`src/rtl/elevator_request_scheduler.sv`:
```
// elevator_request_scheduler: keypad authentication with lockout, request
// latching while authorised, and SCAN-ordered target issue to the controller.
module elevator_request_scheduler #(
    parameter logic [3:0] PASSWORD       = 4'b1010,
    parameter int         MAX_ATTEMPTS   = 3,
    parameter int         LOCKOUT_CYCLES = 16
) (
    input  logic       clk,
    input  logic       rst,
    input  logic [3:0] req_btn,
    input  logic [3:0] key_digit,
    input  logic       key_valid,
    input  logic [1:0] current_floor,
    input  logic       door_open,
    output logic [1:0] floor_select,
    output logic [3:0] password,
    output logic       req_valid,
    output logic [3:0] pending,
    output logic       auth_ok,
    output logic       locked
);

    typedef enum logic [1:0] {
        AUTH_WAIT  = 2'd0,
        AUTHORIZED = 2'd1,
        LOCKOUT    = 2'd2
    } state_t;

    state_t     state, state_next;
    logic [2:0] fail_cnt, fail_cnt_next;
    logic [7:0] lock_cnt, lock_cnt_next;
    logic       dir_up, dir_up_next;
    logic       done_q, done_next;
    logic [3:0] pending_next;
    logic [1:0] floor_select_next;
    logic       req_valid_next;
    logic       retire;
    logic [3:0] retire_mask;
    logic       select_en;
    logic [2:0] up_hit, dn_hit, low_any, high_any;

    // {found, floor}: lowest pending floor at or above the given floor
    function automatic logic [2:0] lowest_at_or_above(input logic [3:0] pend,
                                                      input logic [1:0] floor);
        logic [2:0] res;
        res = 3'b000;
        for (int i = 3; i >= 0; i--) begin
            if (pend[i] && (i >= int'(floor))) res = {1'b1, 2'(i)};
        end
        return res;
    endfunction

    // {found, floor}: highest pending floor at or below the given floor
    function automatic logic [2:0] highest_at_or_below(input logic [3:0] pend,
                                                       input logic [1:0] floor);
        logic [2:0] res;
        res = 3'b000;
        for (int i = 0; i <= 3; i++) begin
            if (pend[i] && (i <= int'(floor))) res = {1'b1, 2'(i)};
        end
        return res;
    endfunction

    assign auth_ok  = (state == AUTHORIZED);
    assign locked   = (state == LOCKOUT);
    assign password = auth_ok ? PASSWORD : 4'b0000;

    // Retire, request latching and SCAN target selection
    always_comb begin
        retire       = req_valid && (current_floor == floor_select) && door_open;
        retire_mask  = retire ? (4'b0001 << floor_select) : 4'b0000;
        // A clear of the retiring floor overrides a simultaneous press of it
        pending_next = (pending | (auth_ok ? req_btn : 4'b0000)) & ~retire_mask;
        done_next    = retire && (pending_next == 4'b0000);
        select_en    = auth_ok && !req_valid && (pending != 4'b0000);
        up_hit       = lowest_at_or_above(pending, current_floor);
        dn_hit       = highest_at_or_below(pending, current_floor);
        low_any      = lowest_at_or_above(pending, 2'd0);
        high_any     = highest_at_or_below(pending, 2'd3);

        floor_select_next = floor_select;
        req_valid_next    = req_valid;
        dir_up_next       = dir_up;
        if (retire) begin
            req_valid_next = 1'b0;
        end else if (select_en) begin
            req_valid_next = 1'b1;
            if (dir_up) begin
                if (up_hit[2]) begin
                    floor_select_next = up_hit[1:0];
                end else begin
                    floor_select_next = high_any[1:0];
                    dir_up_next       = 1'b0;
                end
            end else begin
                if (dn_hit[2]) begin
                    floor_select_next = dn_hit[1:0];
                end else begin
                    floor_select_next = low_any[1:0];
                    dir_up_next       = 1'b1;
                end
            end
        end
    end

    // Auth FSM next state, failure counter and lockout timer
    always_comb begin
        state_next    = state;
        fail_cnt_next = fail_cnt;
        lock_cnt_next = lock_cnt;
        case (state)
            AUTH_WAIT: begin
                if (key_valid) begin
                    if (key_digit == PASSWORD) begin
                        state_next    = AUTHORIZED;
                        fail_cnt_next = 3'd0;
                    end else begin
                        fail_cnt_next = fail_cnt + 3'd1;
                        if ((fail_cnt + 3'd1) == 3'(MAX_ATTEMPTS)) begin
                            state_next    = LOCKOUT;
                            lock_cnt_next = 8'(LOCKOUT_CYCLES);
                        end
                    end
                end
            end
            LOCKOUT: begin
                // Exit on the edge that takes the timer to zero so that
                // locked stays high for exactly LOCKOUT_CYCLES cycles
                if (lock_cnt <= 8'd1) begin
                    state_next    = AUTH_WAIT;
                    lock_cnt_next = 8'd0;
                    fail_cnt_next = 3'd0;
                end else begin
                    lock_cnt_next = lock_cnt - 8'd1;
                end
            end
            AUTHORIZED: begin
                // Session ends the cycle after the last request retires,
                // unless a new press arrives in that cycle
                if (done_q && (pending == 4'b0000) && (req_btn == 4'b0000)) begin
                    state_next = AUTH_WAIT;
                end
            end
            default: state_next = AUTH_WAIT;
        endcase
    end

    // State register
    always_ff @(posedge clk) begin
        if (!rst) state <= AUTH_WAIT;
        else      state <= state_next;
    end

    // Counters, request vector, direction and issued target
    always_ff @(posedge clk) begin
        if (!rst) begin
            fail_cnt     <= 3'd0;
            lock_cnt     <= 8'd0;
            pending      <= 4'b0000;
            floor_select <= 2'd0;
            req_valid    <= 1'b0;
            dir_up       <= 1'b1;
            done_q       <= 1'b0;
        end else begin
            fail_cnt     <= fail_cnt_next;
            lock_cnt     <= lock_cnt_next;
            pending      <= pending_next;
            floor_select <= floor_select_next;
            req_valid    <= req_valid_next;
            dir_up       <= dir_up_next;
            done_q       <= done_next;
        end
    end

endmodule

```
`config.mk`:
```
export PLATFORM = ihp-sg13g2
export DESIGN_NAME = elevator_request_scheduler
export DESIGN_NICKNAME = d
export VERILOG_FILES = /design/src/rtl/elevator_request_scheduler.sv
export SDC_FILE = /design/constraint.sdc
export NUM_CORES = 1
export LEC_CHECK = 0
export BUFFER_PORTS_ARGS = -buffer_cell sg13g2_buf_2
export CAP_MARGIN = 30
export CELL_PAD_IN_SITES_DETAIL_PLACEMENT = 1
export CELL_PAD_IN_SITES_GLOBAL_PLACEMENT = 1
export CORE_AREA = 24 24 89 124
export CTS_BUF_LIST = sg13g2_buf_8
export DETAILED_ROUTE_END_ITERATION = 12
export DIE_AREA = 0 0 113 148
export PLACE_DENSITY_LB_ADDON = 0.1
export SLEW_MARGIN = 0
export SYNTH_ARGS = -nofsm -noshare
export SYNTH_HDL_FRONTEND = slang
export SYNTH_SLANG_ARGS = --single-unit
```
`constraint.sdc`:
```
create_clock -name clk -period 1.68 [get_ports clk]
set_input_delay 0.336 -clock clk [delete_from_list [all_inputs] [get_ports clk]]
set_output_delay 0.336 -clock clk [all_outputs]
set_load 0.02 [all_outputs]
```
==> results of run 1 <==
worst paths after layout:
check,cells past startpoint,endpoint,slack (ps)
setup / recovery,4,password[1],470
hold / removal,2,lock_cnt[7],270
setup reg to reg,7,done_q,540
hold reg to reg,2,lock_cnt[7],270
registers in the layout (all words and copies together), names as in the netlist:
signal        cells
dir_up            1
done_q            1
fail_cnt          3
floor_select      2
lock_cnt          8
pending           4
req_valid         1
state             2
tightest hold or removal path: stages (launching register included):
cell,delay [ps]
dfrbpq_1,170
nand2_1,30
a21oi_1,30
power groups by stage:
stage | logic [uW] | registers, uW | clock network [uW]
floorplan | 63.6 | 735 | 0
global placement | 86.6 | 737 | 0
detailed placement | 88.5 | 738 | 0
CTS | 89.1 | 732 | 370
global route | 102 | 733 | 392
finish | 90.5 | 732 | 359
stage by stage:
step                cells  cell area, sq um
floorplan             199              2710
global placement      221              2890
detailed placement    221              2890
CTS                   228              3020
global route          228              3020
finish                228              3020
cells in the mapped netlist (all sizes together):
cell type and number:
a21o 12, a21oi 22, a221oi 1, a22oi 3, and2 1, and3 4
and4 1, buf 8, dfrbpq 22, inv 8, mux2 1, nand2 19
nand2b 5, nand3 7, nand3b 3, nand4 2, nor2 13, nor2b 5
nor3 9, nor4 6, o21ai 15, or2 6, or3 1, tiehi 1
tielo 1, xnor2 1
layer usage:
metal   wire (um)  share of wire
Metal3       2030           0.34
Metal2       3770           0.64
Metal4         85          0.014
Metal5          5        0.00085
cells by family after synthesis:
kind of cell / Yosys count / share of synthesized area
buffers and inverters: 16 / 0.0477
other: 2 / 0.00570
AND/OR/NAND/NOR: 82 / 0.300
XOR/XNOR: 1 / 0.00570
AO/OA/AOI/OAI: 53 / 0.210
multiplexers: 1 / 0.00784
flip-flops: 22 / 0.423
area by class of cell:
class,instances,area share
Sequential cell,22,0.357
Multi-Input combinational cell,137,0.441
Clock buffer,5,0.0390
Tie cell,24,0.0577
Inverter,8,0.0144
Timing Repair Buffer,30,0.0871
Clock inverter,2,0.00360
==> out/metrics.yaml, run 1 <==
power:
  vdd_drop_max_mv: 2.23
  power.internal_uw: 980
  comb_power_share: 0.077
  power.total_uw: 1180
  clockPowerShare: 0.304
  p_leak_uw: 0.180
  switching_share: 0.170
  power.density_nw_per_um2: 391
  seq_power_share: 0.619
  power_switching_uw: 201
yosys:
  netlist_area_sq_um: 2550
  yosys_register_bits: 22
  synth_area_leader_cell: "dfrbpq_1"
  ys_types: 31
  syn_inst: 177
  synth_top_area_share: 0.423
  yosysSeqAreaShare: 0.423
  yosysWarnings: 1
  synth.avg_cell_area_sq_um: 14.4
  synth_area_leaders: "dfrbpq_1 (42%), a21oi_1 (7.8%), a21o_1 (6.0%)"
global_routing:
  grt_pass1_vias: 1438
  grt_max_degree: 9
  track_usage: 0.0518
  grt_overflow_total: 0
  gr-usage-metal2: 0.155
  antenna_found_initial: 0
  grt_busiest_layer: "Metal2"
  gr-usage-metal3: 0.0623
  metal4_usage: 0.000568
  grt_first_pass_wirelength_mm: 9.32
cts:
  cts_tree: "done"
  cts_buffer_depth: 2
  cts.clk_slew.worst_paths_ps: 30
  ctsResizeCount: 0
  clkLatencyLatePin_ps: 140
  cts.sinks: 22
  cts-buffers-inserted: 5
  cts_root_buffer: "buf_8"
  cts_hold_buf: 0
  cts_setup_buffers: 0
  h-tree-depth: 2
run_status:
  outcome: "complete, no violations"
sta:
  slew_viol_final: 0
  fin_skew_ps: 1.59
  drv_fanout: 0
  post-route-period-util: 0.719
  min_period_ps: 1210
  setup_violations: 0
  whs_ps: 270
  max-slew-margin-rel: 0.870
  rsz0062_at_grt: "no"
  max_clock_freq_mhz: 828
  fin_setup_tns_ps: 0
  final-hold-violation-count: 0
  fin_ws_ps: 472
  worst_pin_slew_ps: 325
die:
  core_sq_um: 6120
  tapCellCount: 0
  die_h_um: 148
  num_rows: 25
  initial_core_util: 0.416
  ioPinCount: 27
  fp.dieArea_sq_um: 16700
  die_w_um: 113
critical_path:
  slowest_delay_ps: 210
  path_buf_inv: 3
  cp-end-kind: "output pin"
  path_common_cell: "buf_1"
  crit_path_cell_trace: "buf_1 > nor2b_2 > buf_1 > buf_2"
  critical-path-top-delay-family: "buffers and inverters"
  critPathRequiredTime_ps: 1340
  start_kind: "flop"
  critical_path_arrival_ps: 870
  cp_max_fo: 7
  critPathKind: "reg -> out"
  slowest_stage: "dfrbpq_1"
  r2r_start: "state[1]"
  cp-startpoint: "state[1]"
route:
  firstDrtPassIters: 4
  vias: 1369
  drcViolationCount: 0
  vias_per_cell: 6.00
  wl_per_cell_um: 25.8
  antenna_left: 0
  wl_mm: 5.89
  drt_iter0_markers: 71
layout:
  final_nets: 242
  layout-drive-gt1-share: 0.154
  seq_area_sq_um: 1080
  final_common_cell: "buf_2"
  area_growth_pct: 18.6
  fill_cells: 466
  final_util: 0.493
  mostFrequentLayoutCells: "buf_2 (25), a21oi_1 (22), dfrbpq_1 (22), tiehi (22), nand2_1 (19)"
  multi_input_area_sq_um: 1330
  num_antenna_cells: 0
placed_design:
  portBuffers: 24
  pre_cts_ws_ps: 377
  hpwl_mm: 4.83
  place.gp.congestion: 0.499
hold_path:
  hold_path.class: "reg -> reg"
  min_from: "lock_cnt[7]"
run:
  maxCapViolations: 0
(Power assumes the default switching activity.)
==> inputs of run 2 (changes only) <==
Settings changed: ABC_AREA from default to 1, CORE_AREA 24 24 89 124 to 24 24 91 127, DIE_AREA 0 0 113 148 to 0 0 115 151.
Clock period 1.68 ns to 1.2 ns, I/O delays scaled along.
==> run 2 against run 1 <==
Net effect: global-route usage fell by 0.23 points; first-iteration DRC count rose by 96%; non-clock buffer count rose by 2; critical path type unchanged; utilization fell by 0.30 points; final cell count rose by 18%; die area rose by 3.8%.
==> out/metrics.yaml, run 2 <==
die:
  num_rows: 26  # was 25
  core_sq_um: 6560  # was 6120 sq um
  fp.dieArea_sq_um: 17400  # was 16700 sq um
  tapCellCount: 0  # unchanged
  ioPinCount: 27  # unchanged
  die_h_um: 151  # was 148 um
  die_w_um: 115  # was 113 um
  initial_core_util: 0.411  # was 0.416
sta:
  worst_pin_slew_ps: 223  # was 325 ps
  whs_ps: 291  # was 270 ps
  min_period_ps: 1070
  final-hold-violation-count: 0  # unchanged
  max_clock_freq_mhz: 933
  fin_setup_tns_ps: 0  # unchanged
  drv_fanout: 0  # unchanged
  slew_viol_final: 0  # unchanged
  rsz0062_at_grt: "no"  # unchanged
  post-route-period-util: 0.893
  fin_skew_ps: 2.27  # was 1.59 ps
  setup_violations: 0  # unchanged
  max-slew-margin-rel: 0.911  # was 0.870
placed_design:
  place.gp.congestion: 0.485  # was 0.499
  portBuffers: 24  # unchanged
  hpwl_mm: 4.85  # was 4.83 mm
critical_path:
  slowest_stage: "dfrbpq_1"  # unchanged
  slowest_delay_ps: 190  # was 210 ps
  critPathKind: "reg -> out"  # unchanged
  crit_path_cell_trace: "inv_1 > nand2_1 > inv_1 > buf_2"  # was buf_1 > nor2b_2 > buf_1 > buf_2
  cp_max_fo: 8  # was 7
  critPathRequiredTime_ps: 960  # was 1340 ps
  critical_path_arrival_ps: 830  # was 870 ps
  path_buf_inv: 3  # unchanged
  critical-path-top-delay-family: "buffers and inverters"  # unchanged
  cp-end-kind: "output pin"  # unchanged
  path_common_cell: "inv_1"  # was buf_1
  r2r_start: "lock_cnt[1]"  # was state[1]
  start_kind: "flop"  # unchanged
  cp-startpoint: "state[1]"  # unchanged
route:
  wl_per_cell_um: 21.6  # was 25.8 um
  vias: 1406  # was 1369
  drt_iter0_markers: 139  # was 71
  drcViolationCount: 0  # unchanged
  wl_mm: 5.84  # was 5.89 mm
  vias_per_cell: 5.21  # was 6.00
  antenna_left: 0  # unchanged
  firstDrtPassIters: 4  # unchanged
layout:
  mostFrequentLayoutCells: "nand2_1 (43), nor2_1 (32), inv_1 (29), buf_2 (25)"  # was buf_2 (25), a21oi_1 (22), dfrbpq_1 (22), tiehi (22), nand2_1 (19)
  layout-drive-gt1-share: 0.170  # was 0.154
  area_growth_pct: 19.3  # was 18.6%
  fill_cells: 513  # was 466
  largest_registers: "lock_cnt (8), pending (4), fail_cnt (3)"  # unchanged
  final_common_cell: "nand2_1"  # was buf_2
  num_antenna_cells: 0  # unchanged
  top_register: "lock_cnt"  # unchanged
  final_nets: 284  # was 242
  largest_reg_flops: 8  # unchanged
cts:
  cts.clk_slew.worst_paths_ps: 30  # about the same
  cts_root_buffer: "buf_8"  # unchanged
  cts_hold_buf: 0  # unchanged
  h-tree-depth: 2  # unchanged
  cts_tree: "done"  # unchanged
  cts_setup_buffers: 0  # unchanged
  cts-buffers-inserted: 5  # unchanged
  ctsResizeCount: 0  # unchanged
  cts.sinks: 22  # unchanged
  clkLatencyLatePin_ps: 140  # about the same
  cts_buffer_depth: 2  # unchanged
yosys:
  synth_most_common_cell: "nand2_1"
  yosys_register_bits: 22  # unchanged
  syn_inst: 215  # was 177
  netlist_area_sq_um: 2690  # was 2550 sq um
  synth_top_area_share: 0.400  # was 0.423
  yosysWarnings: 1  # unchanged
  synth_area_leader_cell: "dfrbpq_1"  # unchanged
  ys_types: 27  # was 31
  synth_area_leaders: "dfrbpq_1 (40%), nand2_1 (12%), nor2_1 (8.6%)"  # was dfrbpq_1 (42%), a21oi_1 (7.8%), a21o_1 (6.0%)
  yosysSeqAreaShare: 0.400  # was 0.423
  synth.avg_cell_area_sq_um: 12.5  # was 14.4 sq um
  synthFlopType: "dfrbpq_1"  # unchanged
  synth_common_cells: "nand2_1 (43), nor2_1 (32), inv_1 (27)"  # was a21oi_1 (22), dfrbpq_1 (22), nand2_1 (19)
power:
  p_leak_uw: 0.192  # was 0.180 uW
  vdd_drop_max_mv: 4.10  # was 2.23 mV
  power.density_nw_per_um2: 656  # was 391 nW/um^2
global_routing:
  antenna_found_initial: 0  # unchanged
  grt_max_degree: 9  # unchanged
  grt_first_pass_wirelength_mm: 9.10  # was 9.32 mm
  grt_overflow_total: 0  # unchanged
  track_usage: 0.0495  # was 0.0518
  grt_pass1_vias: 1452  # was 1438
run:
  maxCapViolations: 0  # unchanged
hold_path:
  min_from: "lock_cnt[7]"  # unchanged
  hold_path.class: "reg -> reg"  # unchanged
run_status:
  outcome: "complete, no violations"  # unchanged
-- run 2: changes by cell type in the layout (fill, tap and decap cells not counted), sizes merged, moves of 8 or more --
cell,previous run,this run
nor2,13,36
nand2,19,46
inv,10,30
a21o,12,4
o21ai,15,6
-- run 2: layout make-up --
class,count,area (sq um),area share
multi-input combinational,157,1400,0.436
sequential,22,1080,0.335
timing repair buffer,32,278,0.0863
tie,24,174,0.0542
inverter,28,154,0.0480
clock buffer,5,118,0.0367
clock inverter,2,10.9,0.00339
-- run 2: layer usage --
metal / wire length (um) / track usage
Metal5: 0 / 0
Metal4: 65 / 0
Metal3: 2050 / 0.0598
Metal2: 3720 / 0.149
-- run 2: power breakdown --
group	internal (uW)	total, uW	switching [uW]
registers	1080	1130	49.1
logic	182	469	287
clock network	312	510	197
-- run 2: logic make-up (layout without fill, tap and decap cells) --
family	after synthesis	count (layout)	synth area share
flops	22	22	0.400
buf+inv	34	67	0.0741
simple gates	118	118	0.370
other cells	2	24	0.00539
compound gates	34	34	0.124
xor+xnor	5	5	0.0269
-- run 2: tightest hold or removal path, cell delays in order (launching register included) --
cell and delay (ps):
dfrbpq_1 180, nand2_1 40, nor2_1 40
-- run 2: final timing paths --
check / endpoint / slack [ps] / cells after the start
setup / recovery: password[3] / 130 / 4
hold / removal: lock_cnt[7] / 290 / 2
setup reg to reg: lock_cnt[7] / 150 / 6
hold reg to reg: lock_cnt[7] / 290 / 2
-- run 2: metrics by stage --
| step | worst slack, ps | power, uW | std cells | utilization | cell area (sq um) |
|---|---|---|---|---|---|
| global route | 39.8 | 2220 | 270 | 0.490 | 3220 |
| floorplan | 294 | 1470 | 237 | - | 2850 |
| finish | 129 | 2110 | 270 | 0.490 | 3220 |
| CTS | 117 | 2130 | 270 | 0.490 | 3220 |
| detailed placement | 138 | 1610 | 263 | 0.471 | 3090 |
| global placement | 158 | 1600 | 263 | 0.471 | 3090 |
==> inputs of run 3 (changes only) <==
Settings changed: BUFFER_PORTS_ARGS -buffer_cell sg13g2_buf_2 to default, DONT_BUFFER_PORTS from default to 1, GPL_TIMING_DRIVEN from default to 0.
==> run 3 against run 2 <==
Net effect: final area decreased by 6.9%; final cell count decreased by 9.3%; wire length decreased by 3.7%; register-to-register slack got worse by 60 ps; non-clock buffer count decreased by 25; total power decreased by 2.0%; clock-buffer cell count unchanged; via count decreased by 4.1%; clock power about the same; critical path type is now reg -> reg; highest routed layer unchanged.
==> out/metrics.yaml, run 3 (synthesis results as in run 2) <==
run_status:
  outcome: "complete, no violations"  # unchanged
die:
  core_sq_um: 6560  # unchanged
  die_w_um: 115  # unchanged
  ioPinCount: 27  # unchanged
  num_rows: 26  # unchanged
  tapCellCount: 0  # unchanged
  fp.dieArea_sq_um: 17400  # unchanged
  initial_core_util: 0.411  # unchanged
  die_h_um: 151  # unchanged
critical_path:
  critPathKind: "reg -> reg"  # was reg -> out
  path_buf_inv: 1  # was 3
  crit_path_cell_trace: "inv_1 > a21oi_1 > nand3_1 > nand2_1 > nand3_1 > nor2b_1"  # was inv_1 > nand2_1 > inv_1 > buf_2
  start_kind: "flop"  # unchanged
  critPathRequiredTime_ps: 1220  # was 960 ps
  slowest_stage: "dfrbpq_1"  # unchanged
  cp-end-kind: "flop"  # was output pin
  path_common_cell: "nand3_1"  # was inv_1
  cp_max_fo: 7  # was 8
  slowest_delay_ps: 300  # was 190 ps
  critical_path_arrival_ps: 1130  # was 830 ps
  critical-path-top-delay-family: "simple AND/OR/NAND/NOR gates"  # was buffers and inverters
placed_design:
  portBuffers: 0  # was 24
  dpl.cell_count: 238  # was 263
  place.gp.congestion: 0.512  # was 0.485
  place_area_sq_um: 2860  # was 3090 sq um
  hpwl_mm: 4.68  # was 4.85 mm
layout:
  post-route-cell-area_sq_um: 2990  # was 3220 sq um
  area_growth_pct: 11.0  # was 19.3%
  mostFrequentLayoutCells: "nand2_1 (43), nor2_1 (32), inv_1 (28)"  # was nand2_1 (43), nor2_1 (32), inv_1 (29), buf_2 (25)
  final_common_cell: "nand2_1"  # unchanged
  layout-drive-gt1-share: 0.0939  # was 0.170
  largest_reg_flops: 8  # unchanged
  largest_registers: "lock_cnt (8), pending (4), fail_cnt (3)"  # unchanged
  final_cell_count_no_fill: 245  # was 270
  top_register: "lock_cnt"  # unchanged
  num_antenna_cells: 0  # unchanged
  final_nets: 259  # was 284
cts:
  cts-buffers-inserted: 5  # unchanged
  h-tree-depth: 2  # unchanged
  clkLatencyLatePin_ps: 140  # about the same
  cts.clk_slew.worst_paths_ps: 30  # about the same
  cts_hold_buf: 0  # unchanged
  cts.sinks: 22  # unchanged
  cts_tree: "done"  # unchanged
  cts_buffer_depth: 2  # unchanged
  cts_root_buffer: "buf_8"  # unchanged
sta:
  min_period_ps: 1110  # was 1070 ps
  rsz0062_at_grt: "no"  # unchanged
  fin_skew_ps: 1.65  # was 2.27 ps
  slew_viol_final: 0  # unchanged
  max-slew-margin-rel: 0.903  # was 0.911
  final-hold-violation-count: 0  # unchanged
  drv_fanout: 0  # unchanged
  worst_pin_slew_ps: 242  # was 223 ps
  post-route-period-util: 0.927  # was 0.893
  max_clock_freq_mhz: 899  # was 933 MHz
  fin_setup_tns_ps: 0  # unchanged
  setup_violations: 0  # unchanged
global_routing:
  grt_overflow_total: 0  # unchanged
  track_usage: 0.0467  # was 0.0495
  grt_max_degree: 9  # unchanged
  grt_first_pass_wirelength_mm: 8.77  # was 9.10 mm
  grt_pass1_vias: 1374  # was 1452
  antenna_found_initial: 0  # unchanged
route:
  vias: 1349  # was 1406
  drt_iter0_markers: 55  # was 139
  antenna_left: 0  # unchanged
  vias_per_cell: 5.51  # was 5.21
  wl_mm: 5.62  # was 5.84 mm
  drcViolationCount: 0  # unchanged
  firstDrtPassIters: 4  # unchanged
  wl_per_cell_um: 22.9  # was 21.6 um
power:
  p_leak_uw: 0.205  # was 0.192 uW
  power.density_nw_per_um2: 691  # was 656 nW/um^2
  vdd_drop_max_mv: 4.57  # was 4.10 mV
run:
  maxCapViolations: 0  # unchanged
hold_path:
  hold_path.class: "in -> reg"  # was reg -> reg
==> run 3: metal layers <==
metal	GRT usage	vias to the layer above	wire length, um
Metal1	-	728	-
Metal2	0.135	611	3510
Metal3	0.0600	10	2080
Metal4	0	0	34
Metal5	0	-	0
==> run 3: path summary, 6_finish.rpt <==
kind,from,end,slack (ps),cells after the start
worst min register to register,lock_cnt[7],lock_cnt[7],280,2
worst min-delay path,rst,dir_up,170,1
worst max register to register,floor_select[0],done_q,90,6
worst max-delay path,floor_select[0],done_q,90,6
==> run 3: layout make-up <==
| class | instances | area, sq um |
|---|---|---|
| plain buffers | 6 | 45.4 |
| clock buffers | 5 | 118 |
| clock inverters | 2 | 10.9 |
| fillers | 512 | 3570 |
| inverters | 28 | 156 |
| multi-input cells | 157 | 1400 |
| flip-flops and latches | 22 | 1080 |
| tie cells | 24 | 174 |
| repair buffers | 1 | 7.26 |
==> run 3: repair_timing <==
item,CTS,global route
setup buffers,0,0
endpoints found under the setup margin,0,2
resized for setup,0,1
==> run 3: worst reg2reg max path, stage by stage, from the launching register on <==
cell and delay (ps):
dfrbpq_1 300, inv_1 90, a21oi_1 200, nand3_1 160, nand2_1 80, nand3_1 90
nor2b_1 70
==> run 3: where the power goes <==
group | internal (uW) | total, uW | switching (uW)
Sequential | 1080 | 1140 | 63.5
Clock | 312 | 509 | 196
Combinational | 157 | 414 | 257
==> run 3: per-stage QoR <==
step | hold WS (ps) | power [uW] | worst slack [ps] | utilization
final | 174 | 2070 | 87.1 | 0.456
after global routing | 164 | 2170 | 3.06 | 0.456
after CTS | 170 | 2080 | 26.9 | 0.456
after detailed placement | 271 | 1570 | 94.1 | 0.436
after global placement | 267 | 1550 | 136 | 0.435
after floorplan | 253 | 1470 | 294 | -
